<file path="src/rtl/des_pkg.sv">
// Shared DES permutation constants and the loader FSM encoding.
// Table entries are 1-based with entry 1 meaning the block MSB.
package des_pkg;

    localparam int BLK_W = 64;

    localparam logic [0:63][6:0] IP_TAB = {
        7'd58, 7'd50, 7'd42, 7'd34, 7'd26, 7'd18, 7'd10, 7'd2,
        7'd60, 7'd52, 7'd44, 7'd36, 7'd28, 7'd20, 7'd12, 7'd4,
        7'd62, 7'd54, 7'd46, 7'd38, 7'd30, 7'd22, 7'd14, 7'd6,
        7'd64, 7'd56, 7'd48, 7'd40, 7'd32, 7'd24, 7'd16, 7'd8,
        7'd57, 7'd49, 7'd41, 7'd33, 7'd25, 7'd17, 7'd9,  7'd1,
        7'd59, 7'd51, 7'd43, 7'd35, 7'd27, 7'd19, 7'd11, 7'd3,
        7'd61, 7'd53, 7'd45, 7'd37, 7'd29, 7'd21, 7'd13, 7'd5,
        7'd63, 7'd55, 7'd47, 7'd39, 7'd31, 7'd23, 7'd15, 7'd7
    };

    localparam logic [0:63][6:0] FP_TAB = {
        7'd40, 7'd8, 7'd48, 7'd16, 7'd56, 7'd24, 7'd64, 7'd32,
        7'd39, 7'd7, 7'd47, 7'd15, 7'd55, 7'd23, 7'd63, 7'd31,
        7'd38, 7'd6, 7'd46, 7'd14, 7'd54, 7'd22, 7'd62, 7'd30,
        7'd37, 7'd5, 7'd45, 7'd13, 7'd53, 7'd21, 7'd61, 7'd29,
        7'd36, 7'd4, 7'd44, 7'd12, 7'd52, 7'd20, 7'd60, 7'd28,
        7'd35, 7'd3, 7'd43, 7'd11, 7'd51, 7'd19, 7'd59, 7'd27,
        7'd34, 7'd2, 7'd42, 7'd10, 7'd50, 7'd18, 7'd58, 7'd26,
        7'd33, 7'd1, 7'd41, 7'd9,  7'd49, 7'd17, 7'd57, 7'd25
    };

    typedef enum logic {COLLECT, PAD} fsm_t;

endpackage

</file>
<file path="src/rtl/des_initial_permutation.sv">
// Combinational DES Initial Permutation; pure wiring driven by IP_TAB.
module des_initial_permutation
    import des_pkg::*;
(
    input  logic [BLK_W-1:0] blk,
    output logic [BLK_W-1:0] perm
);

    for (genvar k = 0; k < BLK_W; k++) begin : g_ip
        assign perm[BLK_W-1-k] = blk[BLK_W-IP_TAB[k]];
    end

endmodule

</file>
<file path="src/rtl/des_ip_loader.sv">
// Byte-to-block assembler feeding the DES round core with IP(L0,R0).
// Define DES_LOADER_PAD_EN to enable PKCS#5 padding on in_last.
module des_ip_loader
    import des_pkg::*;
#(
    parameter int CNT_W     = 32,
    parameter bit MSB_FIRST = 1
) (
    input  logic             clk,
    input  logic             rst_n,
    input  logic [7:0]       in_data,
    input  logic             in_valid,
    output logic             in_ready,
    input  logic             in_last,
    output logic [31:0]      out_l,
    output logic [31:0]      out_r,
    output logic             out_valid,
    input  logic             out_ready,
    output logic             out_last,
    output logic [CNT_W-1:0] blk_cnt
);

    fsm_t             state, state_nx;
    logic [2:0]       cnt, cnt_nx;
    logic             started;
    logic [BLK_W-1:0] asm_q, asm_nx, perm;
    logic [7:0]       byte_in;
    logic             xfer, stall, full_stall, load;

    assign stall      = out_valid && !out_ready;
    assign full_stall = (cnt == 3'd7) && stall;
    assign in_ready   = started && (state == COLLECT) && !full_stall;
    assign load       = xfer && (cnt == 3'd7);

`ifdef DES_LOADER_PAD_EN
    logic [3:0] pad_val, pad_nx;
    logic       last_nx, last_q;

    // Pad bytes obey the same full-output stall as real bytes.
    assign byte_in  = (state == PAD) ? {4'd0, pad_val} : in_data;
    assign xfer     = (state == PAD) ? !full_stall : (in_valid && in_ready);
    assign out_last = last_q;
`else
    logic unused_last;

    assign unused_last = in_last;
    assign byte_in     = in_data;
    assign xfer        = in_valid && in_ready;
    assign out_last    = 1'b0;
`endif

    // ~cnt == 7-cnt, so the first byte lands in [63:56] when MSB_FIRST.
    always_comb begin
        asm_nx = asm_q;
        if (MSB_FIRST) asm_nx[{~cnt, 3'b000} +: 8] = byte_in;
        else           asm_nx[{cnt, 3'b000} +: 8]  = byte_in;
    end

    des_initial_permutation u_ip (.blk(asm_nx), .perm(perm));

    always_comb begin
        state_nx = state;
        cnt_nx   = xfer ? cnt + 3'd1 : cnt;
`ifdef DES_LOADER_PAD_EN
        pad_nx  = pad_val;
        last_nx = 1'b0;
        if (state == COLLECT && xfer && in_last) begin
            state_nx = PAD;
            // A last byte that fills the block schedules a whole block of 8s.
            pad_nx   = (cnt == 3'd7) ? 4'd8 : {1'b0, 3'd7 - cnt};
        end
        if (state == PAD && load) begin
            state_nx = COLLECT;
            last_nx  = 1'b1;
        end
`endif
    end

    always_ff @(posedge clk or negedge rst_n) begin
        if (!rst_n) begin
            state   <= COLLECT;
            cnt     <= 3'd0;
            started <= 1'b0;
            asm_q   <= '0;
`ifdef DES_LOADER_PAD_EN
            pad_val <= 4'd0;
`endif
        end else begin
            state   <= state_nx;
            cnt     <= cnt_nx;
            started <= 1'b1;
            if (xfer) asm_q <= asm_nx;
`ifdef DES_LOADER_PAD_EN
            pad_val <= pad_nx;
`endif
        end
    end

    always_ff @(posedge clk or negedge rst_n) begin
        if (!rst_n) begin
            out_l     <= '0;
            out_r     <= '0;
            out_valid <= 1'b0;
            blk_cnt   <= '0;
`ifdef DES_LOADER_PAD_EN
            last_q    <= 1'b0;
`endif
        end else begin
            if (out_valid && out_ready) blk_cnt <= blk_cnt + 1'b1;
            // A block completing on the hand-off edge replaces the old one.
            if (load) begin
                {out_l, out_r} <= perm;
                out_valid      <= 1'b1;
`ifdef DES_LOADER_PAD_EN
                last_q         <= last_nx;
`endif
            end else if (out_valid && out_ready) begin
                out_l     <= '0;
                out_r     <= '0;
                out_valid <= 1'b0;
`ifdef DES_LOADER_PAD_EN
                last_q    <= 1'b0;
`endif
            end
        end
    end

endmodule

</file>
<file path="config.mk">
export PLATFORM = asap7
export DESIGN_NAME = des_ip_loader
export DESIGN_NICKNAME = d
export VERILOG_FILES = /design/src/rtl/des_pkg.sv /design/src/rtl/des_initial_permutation.sv /design/src/rtl/des_ip_loader.sv
export SDC_FILE = /design/constraint.sdc
export NUM_CORES = 1
export LEC_CHECK = 0
export BUFFER_PORTS_ARGS = -buffer_cell BUFx2_ASAP7_75t_R
export CAP_MARGIN = 10
export CORE_ASPECT_RATIO = 1.5
export CORE_MARGIN = 1.5
export CORE_UTILIZATION = 55
export CORNER = BC
export CTS_BUF_LIST = BUFx4_ASAP7_75t_R BUFx8_ASAP7_75t_R
export DETAILED_ROUTE_END_ITERATION = 10
export PLACE_DENSITY = 0.81
export SYNTH_ARGS = -nofsm -noshare
export SYNTH_HDL_FRONTEND = slang
export SYNTH_HIERARCHICAL = 1
export SYNTH_MINIMUM_KEEP_SIZE = 0
export SYNTH_SLANG_ARGS = --single-unit
</file>
<file path="constraint.sdc">
# times in ps, capacitances in fF
create_clock -name clk -period 210 [get_ports clk]
set_clock_uncertainty 5 [all_clocks]
set_input_delay 31.5 -clock clk [delete_from_list [all_inputs] [get_ports clk]]
set_output_delay 31.5 -clock clk [all_outputs]
set_load 10 [all_outputs]
</file>
==> results of run 1 <==
==> placed cells by master (no fill, tap or decap), drive strengths merged <==
| cell type | netlist | routed |
|---|---|---|
| AND2 | 4 | 4 |
| AND3 | 8 | 8 |
| AO21 | 55 | 55 |
| BUF | 122 | 215 |
| DFFASRHQN | 165 | 165 |
| INV | 103 | 111 |
| NAND2 | 73 | 73 |
| NAND3 | 1 | 1 |
| NOR2 | 58 | 58 |
| OA21 | 137 | 137 |
| OAI21 | 67 | 67 |
| OR2 | 3 | 3 |
| OR3 | 17 | 17 |
| OR4 | 15 | 15 |
| OR5 | 11 | 11 |
| TIEHI | 1 | 166 |
| TIELO | 1 | 1 |
| XNOR2 | 33 | 33 |
==> kinds of logic after synthesis <==
group / count (synthesis) / synth area share
buf+inv: 225 / 0.109
flops: 165 / 0.498
other cells: 2 / 0.000697
compound gates: 259 / 0.212
simple gates: 190 / 0.137
xor+xnor: 33 / 0.0425
==> how the worst max path moves through the flow <==
stage,cells past startpoint,startpoint,end,slack [ps]
2_1_floorplan,6,blk_cnt[2],blk_cnt[30],-23
3_3_place_gp,5,blk_cnt[2],blk_cnt[23],-23
4_1_cts,5,blk_cnt[3],blk_cnt[23],-16
6_report,6,blk_cnt[1],blk_cnt[14],-21
5_1_grt,5,blk_cnt[3],blk_cnt[23],-24
3_5_place_dp,5,blk_cnt[2],blk_cnt[23],-26
==> power breakdown <==
part / switching, uW / internal [uW]
Combinational: 2060 / 1510
Clock: 424 / 462
Sequential: 428 / 1940
Total: 2910 / 3910
==> repair_timing <==
action                     in CTS  in global routing
hold buffers                    5                  0
hold endpoints to repair       33                  0
cloned                          0                  0
setup endpoints to repair     124                 87
resized for setup              11                  4
pin swaps                      14                 10
setup buffers                   4                  2
==> worst min-delay path: stages <==
cell and delay [ps]:
BUFx2 17, OA21x2 20, OA21x2 16
==> flip-flops by register name (all words and copies together) (netlist names) <==
| name | flops |
|---|---|
| out_r | 32 |
| out_l | 32 |
| out_valid | 1 |
| cnt | 3 |
| blk_cnt | 32 |
| asm_q | 64 |
| started | 1 |
==> metal layers <==
layer | routed length (um) | vias to the layer above | part of all wire | GRT usage
M1 | - | 3089 | - | -
M2 | 851 | 4644 | 0.35 | 0.206
M3 | 1260 | 508 | 0.52 | 0.190
M4 | 240 | 71 | 0.10 | 0.0242
M5 | 51 | 0 | 0.021 | 0.0225
M6 | 0 | 0 | 0 | 0
M7 | 0 | - | 0 | 0
==> stage by stage <==
step           cell area, um^2  setup WS (ps)  utilization  total power (uW)  setup TNS [ps]
3_5_place_dp               143          -25.7        0.632              5960            -653
2_1_floorplan              134          -23.3            -              5650            -687
6_report                   149          -20.5        0.657              6820            -217
5_1_grt                    149          -23.6        0.657              7040            -303
4_1_cts                    148          -16.5        0.656              6850            -194
3_3_place_gp               143          -23.1        0.632              5920            -537
==> cell type report <==
cell class / instances / area (um^2)
tie cells: 167 / 7.30
multi-input cells: 482 / 49.5
fillers: 1194 / 77.5
clock inverters: 8 / 0.612
well taps: 136 / 3.97
repair buffers: 192 / 16.5
flip-flops and latches: 165 / 62.5
clock buffers: 23 / 3.66
inverters: 103 / 4.51
==> results_dict.tcl, run 1 <==
set metrics [dict create \
    status "complete, but fails checks" \
    violations "negative setup slack" \
    rsz0062_at_grt "yes" \
    grt_pass1_wl_um 3860 \
    cts_buffer_depth 2 \
    crit_fanout 4 \
    synth.top_cells.by_area "DFFASRHQNx1, OA21x2, BUFx2, OAI21x1, NAND2x1" \
    yosysTopAreaCellShare 0.498 \
    whs_ps 6.46 \
    grt_pass1_vias 7656 \
    portBuffers 109 \
    ys_warn_count 33 \
    yosysUniqueCellTypes 22 \
    antenna_left 0 \
    grt_overflow 0 \
    n_antenna_cell 0 \
    layout-drive-gt1-share 0.353 \
    async_flop_share 1.00 \
    h-tree-depth 4 \
    yosys-top-cells-count "DFFASRHQNx1, OA21x2, BUFx2, INVx1, NAND2x1" \
    relSlewSlack 0.668 \
    die_area_um2 330 \
    tritoncts "built" \
    ff2ff_setup_slack_ps -21 \
    crit_family "simple AND/OR/NAND/NOR gates" \
    start_util 0.555 \
    cap_violations 0 \
    clk_pin_slew_ps 16 \
    syn_avg_cell_area_um2 0.144 \
    period_minus_slack_ps 231 \
    yosysTopAreaCell "DFFASRHQNx1" \
    synth-seq-area-share 0.498 \
    path_buf_inv 1 \
    finalHoldViolCount 0 \
    dpl.cell_count 1234 \
    wl_per_cell_um 1.88 \
    min_to "asm_q[4]" \
    worst-r2r-cell-count 6 \
    gr-usage-all-layers 0.0906 \
    final_cells 1276 \
    end_kind "flip-flop" \
    p_leak_uw 0.0760 \
    power_density_mw_per_mm2 45900 \
    path_cells "OR4x1 > OR4x2 > BUFx6f > OR4x1 > OR5x1 > XNOR2x2" \
    fin_ws_ps -20.5 \
    drc 0 \
    vdd_ir_drop_max_v 0.0106 \
    rows 68 \
    max_freq_mhz 4340 \
    routed_wl_um 2400 \
    synthCells 874 \
    clock_latency_ps 60 \
    vias 8312 \
    cts_root_buf "BUFx4" \
    die_y_um 21.5 \
    setup_viol 22 \
    coreArea_um2 226 \
    cts.sinks 165 \
    hold_path_depth 3 \
    finalCritPeriodShare 1.10 \
    grt_max_degree 36 \
    yosysMostFrequentCell "DFFASRHQNx1" \
    worst_pin_slew_ps 106 \
    post-dp-hpwl_um 1780 \
    pin_count 112 \
    ys.flop_type "DFFASRHQNx1" \
    place_congestion 0.600 \
    cpMostUsedCell "OR4x1" \
    worstHoldPathType "primary input to flip-flop" \
    cp_slowest_cell "DFFASRHQNx1" \
    drt_pass1_iterations 4 \
    synthToLayoutAreaGrowth_pct 18.4 \
    worst-setup-path-type "flip-flop to flip-flop" \
    r2r_start "blk_cnt[1]" \
    die_x_um 15.3 \
    syn_area_um2 125 \
    worst_ep_arrival_time_ps 270 \
    first_iter_violations 271 \
    crit_path_max_incr_delay_ps 43 \
    critPathLaunchType "flip-flop" \
    finalMaxSlewViolations 0 \
    cp_data_required_time_ps 249 \
    hp-start "in_data[4]" \
    r2r_end "blk_cnt[14]" \
    ys_ff_latch 165 \
    numCtsBuffers 17 \
    vias_per_cell 6.51 \
    nets 1141 \
]
(Power assumes the default switching activity.)
==> run 2: changes to the inputs <==
Settings changed: BUFFER_PORTS_ARGS -buffer_cell BUFx2_ASAP7_75t_R to -buffer_cell BUFx4_ASAP7_75t_R, RECOVER_POWER set to 50, REMOVE_ABC_BUFFERS set to 1.
==> run 2 against run 1 <==
  * The run still ends with negative setup slack unresolved
  * Critical path depth down 1
  * Fmax up 2.7%
  * Global-route usage up 0.46 points
  * First-iteration DRC count down 44%
  * Total power up 3.5%
  * Utilization up 2.5 points
  * Sequential share of layout area down 1.6 points
  * Count of clock-buffer cells in the layout down 2
  * Worst setup slack better by 6.0 ps
  * Die area unchanged
  * Hold slack better by 2.3 ps
  * Clock power up 3.7%
==> results_dict.tcl, run 2 (synthesis gave the netlist of run 1 again) <==
set metrics [dict create \
    max_freq_mhz 4450 \
    place_congestion 0.550 \
    rows 68 \
    pin_count 112 \
    vias_per_cell 6.44 \
    antenna_left 0 \
    cts_buffer_depth 2 \
    rsz0062_at_grt "yes" \
    cap_violations 0 \
    portBuffers 109 \
    tritoncts "built" \
    n_fill_cell 1144 \
    drc 0 \
    finalCritPeriodShare 1.07 \
    layout_common_cells "TIEHIx1, DFFASRHQNx1, OA21x2" \
    grt_max_degree 33 \
    vdd_ir_drop_max_v 0.0103 \
    die_x_um 15.3 \
    grt_overflow 0 \
    worst_ep_arrival_time_ps 266 \
    power_density_mw_per_mm2 45800 \
    finalMaxSlewViolations 0 \
    post-dp-hpwl_um 1790 \
    clk_pin_slew_ps 14 \
    synthToLayoutAreaGrowth_pct 23.0 \
    sequentialPowerShare 0.335 \
    worst-setup-path-type "flip-flop to flip-flop" \
    setup-tns-final_ps -191 \
    layout-drive-gt1-share 0.356 \
    largest_reg_flops 64 \
    cts_root_buf "BUFx4" \
    drt_pass1_iterations 4 \
    routed_wl_um 2480 \
    m4WireLength_um 260 \
    p_switching_uw 2940 \
    h-tree-depth 4 \
    switching_share 0.416 \
    final_cells 1284 \
    regMostFlops "asm_q" \
    critPathLaunchType "flip-flop" \
    p_int_uw 4120 \
    violations "negative setup slack" \
    final_common_cell "TIEHIx1" \
    nets 1148 \
    clock_latency_ps 61 \
    grt_pass1_wl_um 4030 \
    gr-usage-all-layers 0.0952 \
    die_y_um 21.5 \
    finalHoldViolCount 0 \
    coreArea_um2 226 \
    cp_data_required_time_ps 251 \
    wl_per_cell_um 1.93 \
    wl_m3_um 1360 \
    highest_layer "M5" \
    status "complete, but fails checks" \
    worstHoldPathType "primary input to flip-flop" \
    grt_pass1_vias 7959 \
    worst_pin_slew_ps 114 \
    final_cell_area_um2 154 \
    cts.sinks 165 \
    end_kind "flip-flop" \
    wirelength_m2_um 789 \
    fin_ws_ps -14.5 \
    die_area_um2 330 \
    relSlewSlack 0.643 \
    vias 8269 \
    first_iter_violations 151 \
    dpl.cell_count 1232 \
    n_antenna_cell 0 \
    numCtsBuffers 17 \
    clockPowerShare 0.130 \
    crit_fanout 7 \
    start_util 0.555 \
    p_leak_uw 0.0849 \
    setup_viol 23 \
    period_minus_slack_ps 225 \
    dpl_cell_area_um2 146 \
    combinationalPowerShare 0.535 \
]
-- run 2: changes by cell type in the layout (fill, tap and decap cells not counted), moves of 4 or more --
cell / delta
BUFx12f: +14
BUFx2: -99
BUFx3: -6
BUFx4: +99
BUFx4f: +4
BUFx6f: -9
-- run 2: final timing paths --
kind	startpoint	end	slack, ps	cells after the start
min in group asynchronous	rst_n	out_l[8]	10	3
min	in_data[4]	asm_q[20]	9	3
max	blk_cnt[10]	blk_cnt[20]	-15	5
min reg2reg	blk_cnt[30]	blk_cnt[30]	42	2
max in group asynchronous	rst_n	out_l[7]	147	3
max reg2reg	blk_cnt[10]	blk_cnt[20]	-15	5
-- run 2: critical path: stages (launching register included) --
cell and delay [ps]:
DFFASRHQNx1 47, OR4x1 33, OR5x1 28, OR5x2 49
OR3x1 25, XNOR2x2 21
-- run 2: power groups by stage --
| stage | combinational [uW] | sequential, uW | clock (uW) |
|---|---|---|---|
| finish | 3780 | 2370 | 919 |
| global route | 3920 | 2390 | 959 |
| CTS | 3800 | 2370 | 925 |
| detailed placement | 3730 | 2390 | 0 |
| global placement | 3690 | 2380 | 0 |
| floorplan | 2960 | 2370 | 0 |
-- run 2: metal layers --
layer	global-route usage	vias up
M3	0.208	510
M7	0	-
M1	-	3105
M5	0.0279	0
M6	0	0
M4	0.0328	80
M2	0.195	4574
-- run 2: stage by stage --
stage | hold WS, ps | setup WS (ps) | utilization | total power [uW]
finish | 8.81 | -14.5 | 0.683 | 7070
global route | 5.68 | -19.9 | 0.683 | 7270
CTS | 2.19 | -17.1 | 0.683 | 7090
detailed placement | 40.9 | -24.3 | 0.646 | 6120
global placement | 40.1 | -23.2 | 0.646 | 6070
floorplan | 9.60 | -497 | - | 5330
-- run 2: cell type report --
cell class	count	area [um^2]	share of cell area
well taps	136	3.97	0.0257
repair buffers	197	21.7	0.141
tie cells	167	7.30	0.0473
flip-flops and latches	165	62.5	0.405
inverters	103	4.52	0.0293
clock buffers	21	3.60	0.0233
multi-input cells	484	49.8	0.323
clock inverters	11	0.889	0.00576
-- run 2: timing repair --
action	in CTS	in global routing
cloned	8	0
hold endpoints to repair	33	0
setup buffers	7	2
gates resized for setup	42	7
pin swaps	23	11
hold buffers	4	0
endpoints found under the setup margin	116	159
==> run 3: changes to the inputs <==
Settings changed: CORE_UTILIZATION 55 to 46, PLACE_DENSITY 0.81 to 0.7.
==> run 3 against run 2 <==
  * The flow still finishes with violations (negative setup slack)
  * Critical path depth is the same
  * Via count up 0.69%
  * Sequential power hardly changed
  * Utilization shrank 11 points
  * Routed wire length increased by 1.3%
  * Fmax fell by 1.3%
  * Worst setup slack got worse by 2.9 ps
  * Sequential share of layout area rose by 0.17 points
  * Final cell count up 1.2%
==> results_dict.tcl, run 3 (synthesis gave the netlist of run 1 again) <==
set metrics [dict create \
    h-tree-depth 4 \
    vias 8326 \
    worst-setup-path-type "flip-flop to flip-flop" \
    cp_data_required_time_ps 250 \
    rsz0062_at_grt "yes" \
    crit_family "simple AND/OR/NAND/NOR gates" \
    grt_max_degree 37 \
    fin_ws_ps -17.4 \
    crit_path_max_incr_delay_ps 48 \
    post-dp-hpwl_um 1800 \
    relSlewSlack 0.570 \
    hp-start "in_data[6]" \
    synthToLayoutAreaGrowth_pct 22.5 \
    tritoncts "built" \
    gr-usage-all-layers 0.0799 \
    drc 0 \
    finalMaxSlewViolations 0 \
    worst_pin_slew_ps 138 \
    power_density_mw_per_mm2 45600 \
    ff2ff_setup_slack_ps -17 \
    drt_pass1_iterations 4 \
    worstHoldPathType "primary input to flip-flop" \
    final_common_cell "TIEHIx1" \
    grt_pass1_wl_um 3900 \
    end_kind "flip-flop" \
    r2r_start "blk_cnt[10]" \
    start_util 0.467 \
    cts.sinks 165 \
    routed_wl_um 2510 \
    rows 74 \
    cts_root_buf "BUFx4" \
    critPathLaunchType "flip-flop" \
    grt_pass1_vias 7501 \
    regMostFlops "asm_q" \
    n_antenna_cell 0 \
    setup-tns-final_ps -202 \
    crit_fanout 7 \
    hold_path_depth 3 \
    r2r_end "blk_cnt[22]" \
    vdd_ir_drop_max_v 0.0115 \
    pin_count 112 \
    path_cells "OR4x1 > OR5x1 > OR5x2 > OR5x1 > XNOR2x1" \
    largest_reg_flops 64 \
    clk_pin_slew_ps 15 \
    violations "negative setup slack" \
    max_freq_mhz 4400 \
    portBuffers 109 \
    clock_latency_ps 61 \
    first_iter_violations 170 \
    coreArea_um2 269 \
    numCtsBuffers 17 \
    layout_common_cells "TIEHIx1, DFFASRHQNx1, OA21x2" \
    wl_per_cell_um 1.94 \
    finalCritPeriodShare 1.08 \
    seqCellArea_um2 62.5 \
    antenna_left 0 \
    multi_input_area_um2 49.8 \
    period_minus_slack_ps 227 \
    cap_violations 0 \
    status "complete, but fails checks" \
    die_area_um2 383 \
    vias_per_cell 6.41 \
    setup_viol 23 \
    nets 1151 \
    cts_buffer_depth 2 \
    worst-r2r-cell-count 5 \
    n_fill_cell 1436 \
    layout-drive-gt1-share 0.358 \
    die_x_um 16.5 \
    finalHoldViolCount 0 \
    p_leak_uw 0.0830 \
    cpMostUsedCell "OR5x1" \
    place_congestion 0.553 \
    path_buf_inv 0 \
    cp_slowest_cell "OR5x2" \
    die_y_um 23.2 \
    min_to "out_l[24]" \
    grt_overflow 0 \
    total_power_uw 7010 \
    worst_ep_arrival_time_ps 268 \
]
==> run 3: layout make-up <==
class,instances,area share
inverter,103,0.0293
tap,148,0.0281
clock inverter,15,0.00825
clock buffer,17,0.0189
tie,167,0.0475
sequential,165,0.407
timing repair buffer,200,0.137
multi-input combinational,484,0.324
==> run 3: worst max path at each step <==
| stage | from | to | slack (ps) | cells past startpoint |
|---|---|---|---|---|
| 2_1_floorplan | cnt[0] | out_l[0] | -497 | 4 |
| 4_1_cts | blk_cnt[10] | blk_cnt[23] | -16 | 5 |
| 3_5_place_dp | blk_cnt[2] | blk_cnt[23] | -27 | 5 |
| 6_report | blk_cnt[10] | blk_cnt[22] | -17 | 5 |
| 3_3_place_gp | blk_cnt[2] | blk_cnt[23] | -24 | 5 |
| 5_1_grt | blk_cnt[10] | blk_cnt[22] | -21 | 5 |
==> run 3: routing by layer <==
metal | GRT usage | vias to the layer above | routed length (um) | part of all wire
M4 | 0.0277 | 72 | 196 | 0.078
M7 | 0 | - | 0 | 0
M6 | 0 | 0 | 0 | 0
M1 | - | 3114 | - | -
M5 | 0.0235 | 0 | 69 | 0.027
M2 | 0.166 | 4732 | 881 | 0.35
M3 | 0.172 | 408 | 1370 | 0.54
==> run 3: metrics by stage <==
step	hold slack, ps	utilization	cells	cell area (um^2)	setup WS [ps]
2_1_floorplan	9.60	-	917	124	-497
3_3_place_gp	40.8	0.545	1244	146	-24.3
3_5_place_dp	41.0	0.545	1244	146	-26.6
4_1_cts	2.71	0.565	1287	152	-16.3
5_1_grt	4.02	0.572	1299	154	-21.0
6_report	7.57	0.572	1299	154	-17.4
==> run 3: power by group <==
group	leakage (uW)	internal, uW	switching [uW]	total [uW]
clock network	0.00344	399	472	871
registers	0.0202	1940	423	2360
logic	0.0594	1720	2060	3780
total	0.0830	4050	2950	7010
==> run 3: repair_timing <==
action                     CTS  global route
setup endpoints to repair  113            69
gates cloned                 0             6
setup buffers                5             6
hold endpoints to repair    37             0
gates resized for setup      7            18
pin swaps                   18            12
hold buffers                 6             0
==> run 3: worst register-to-register path, stage by stage (launching register included) <==
cell and delay (ps):
DFFASRHQNx1 48, OR4x1 33, OR5x1 28, OR5x2 48, OR5x1 41, XNOR2x1 10
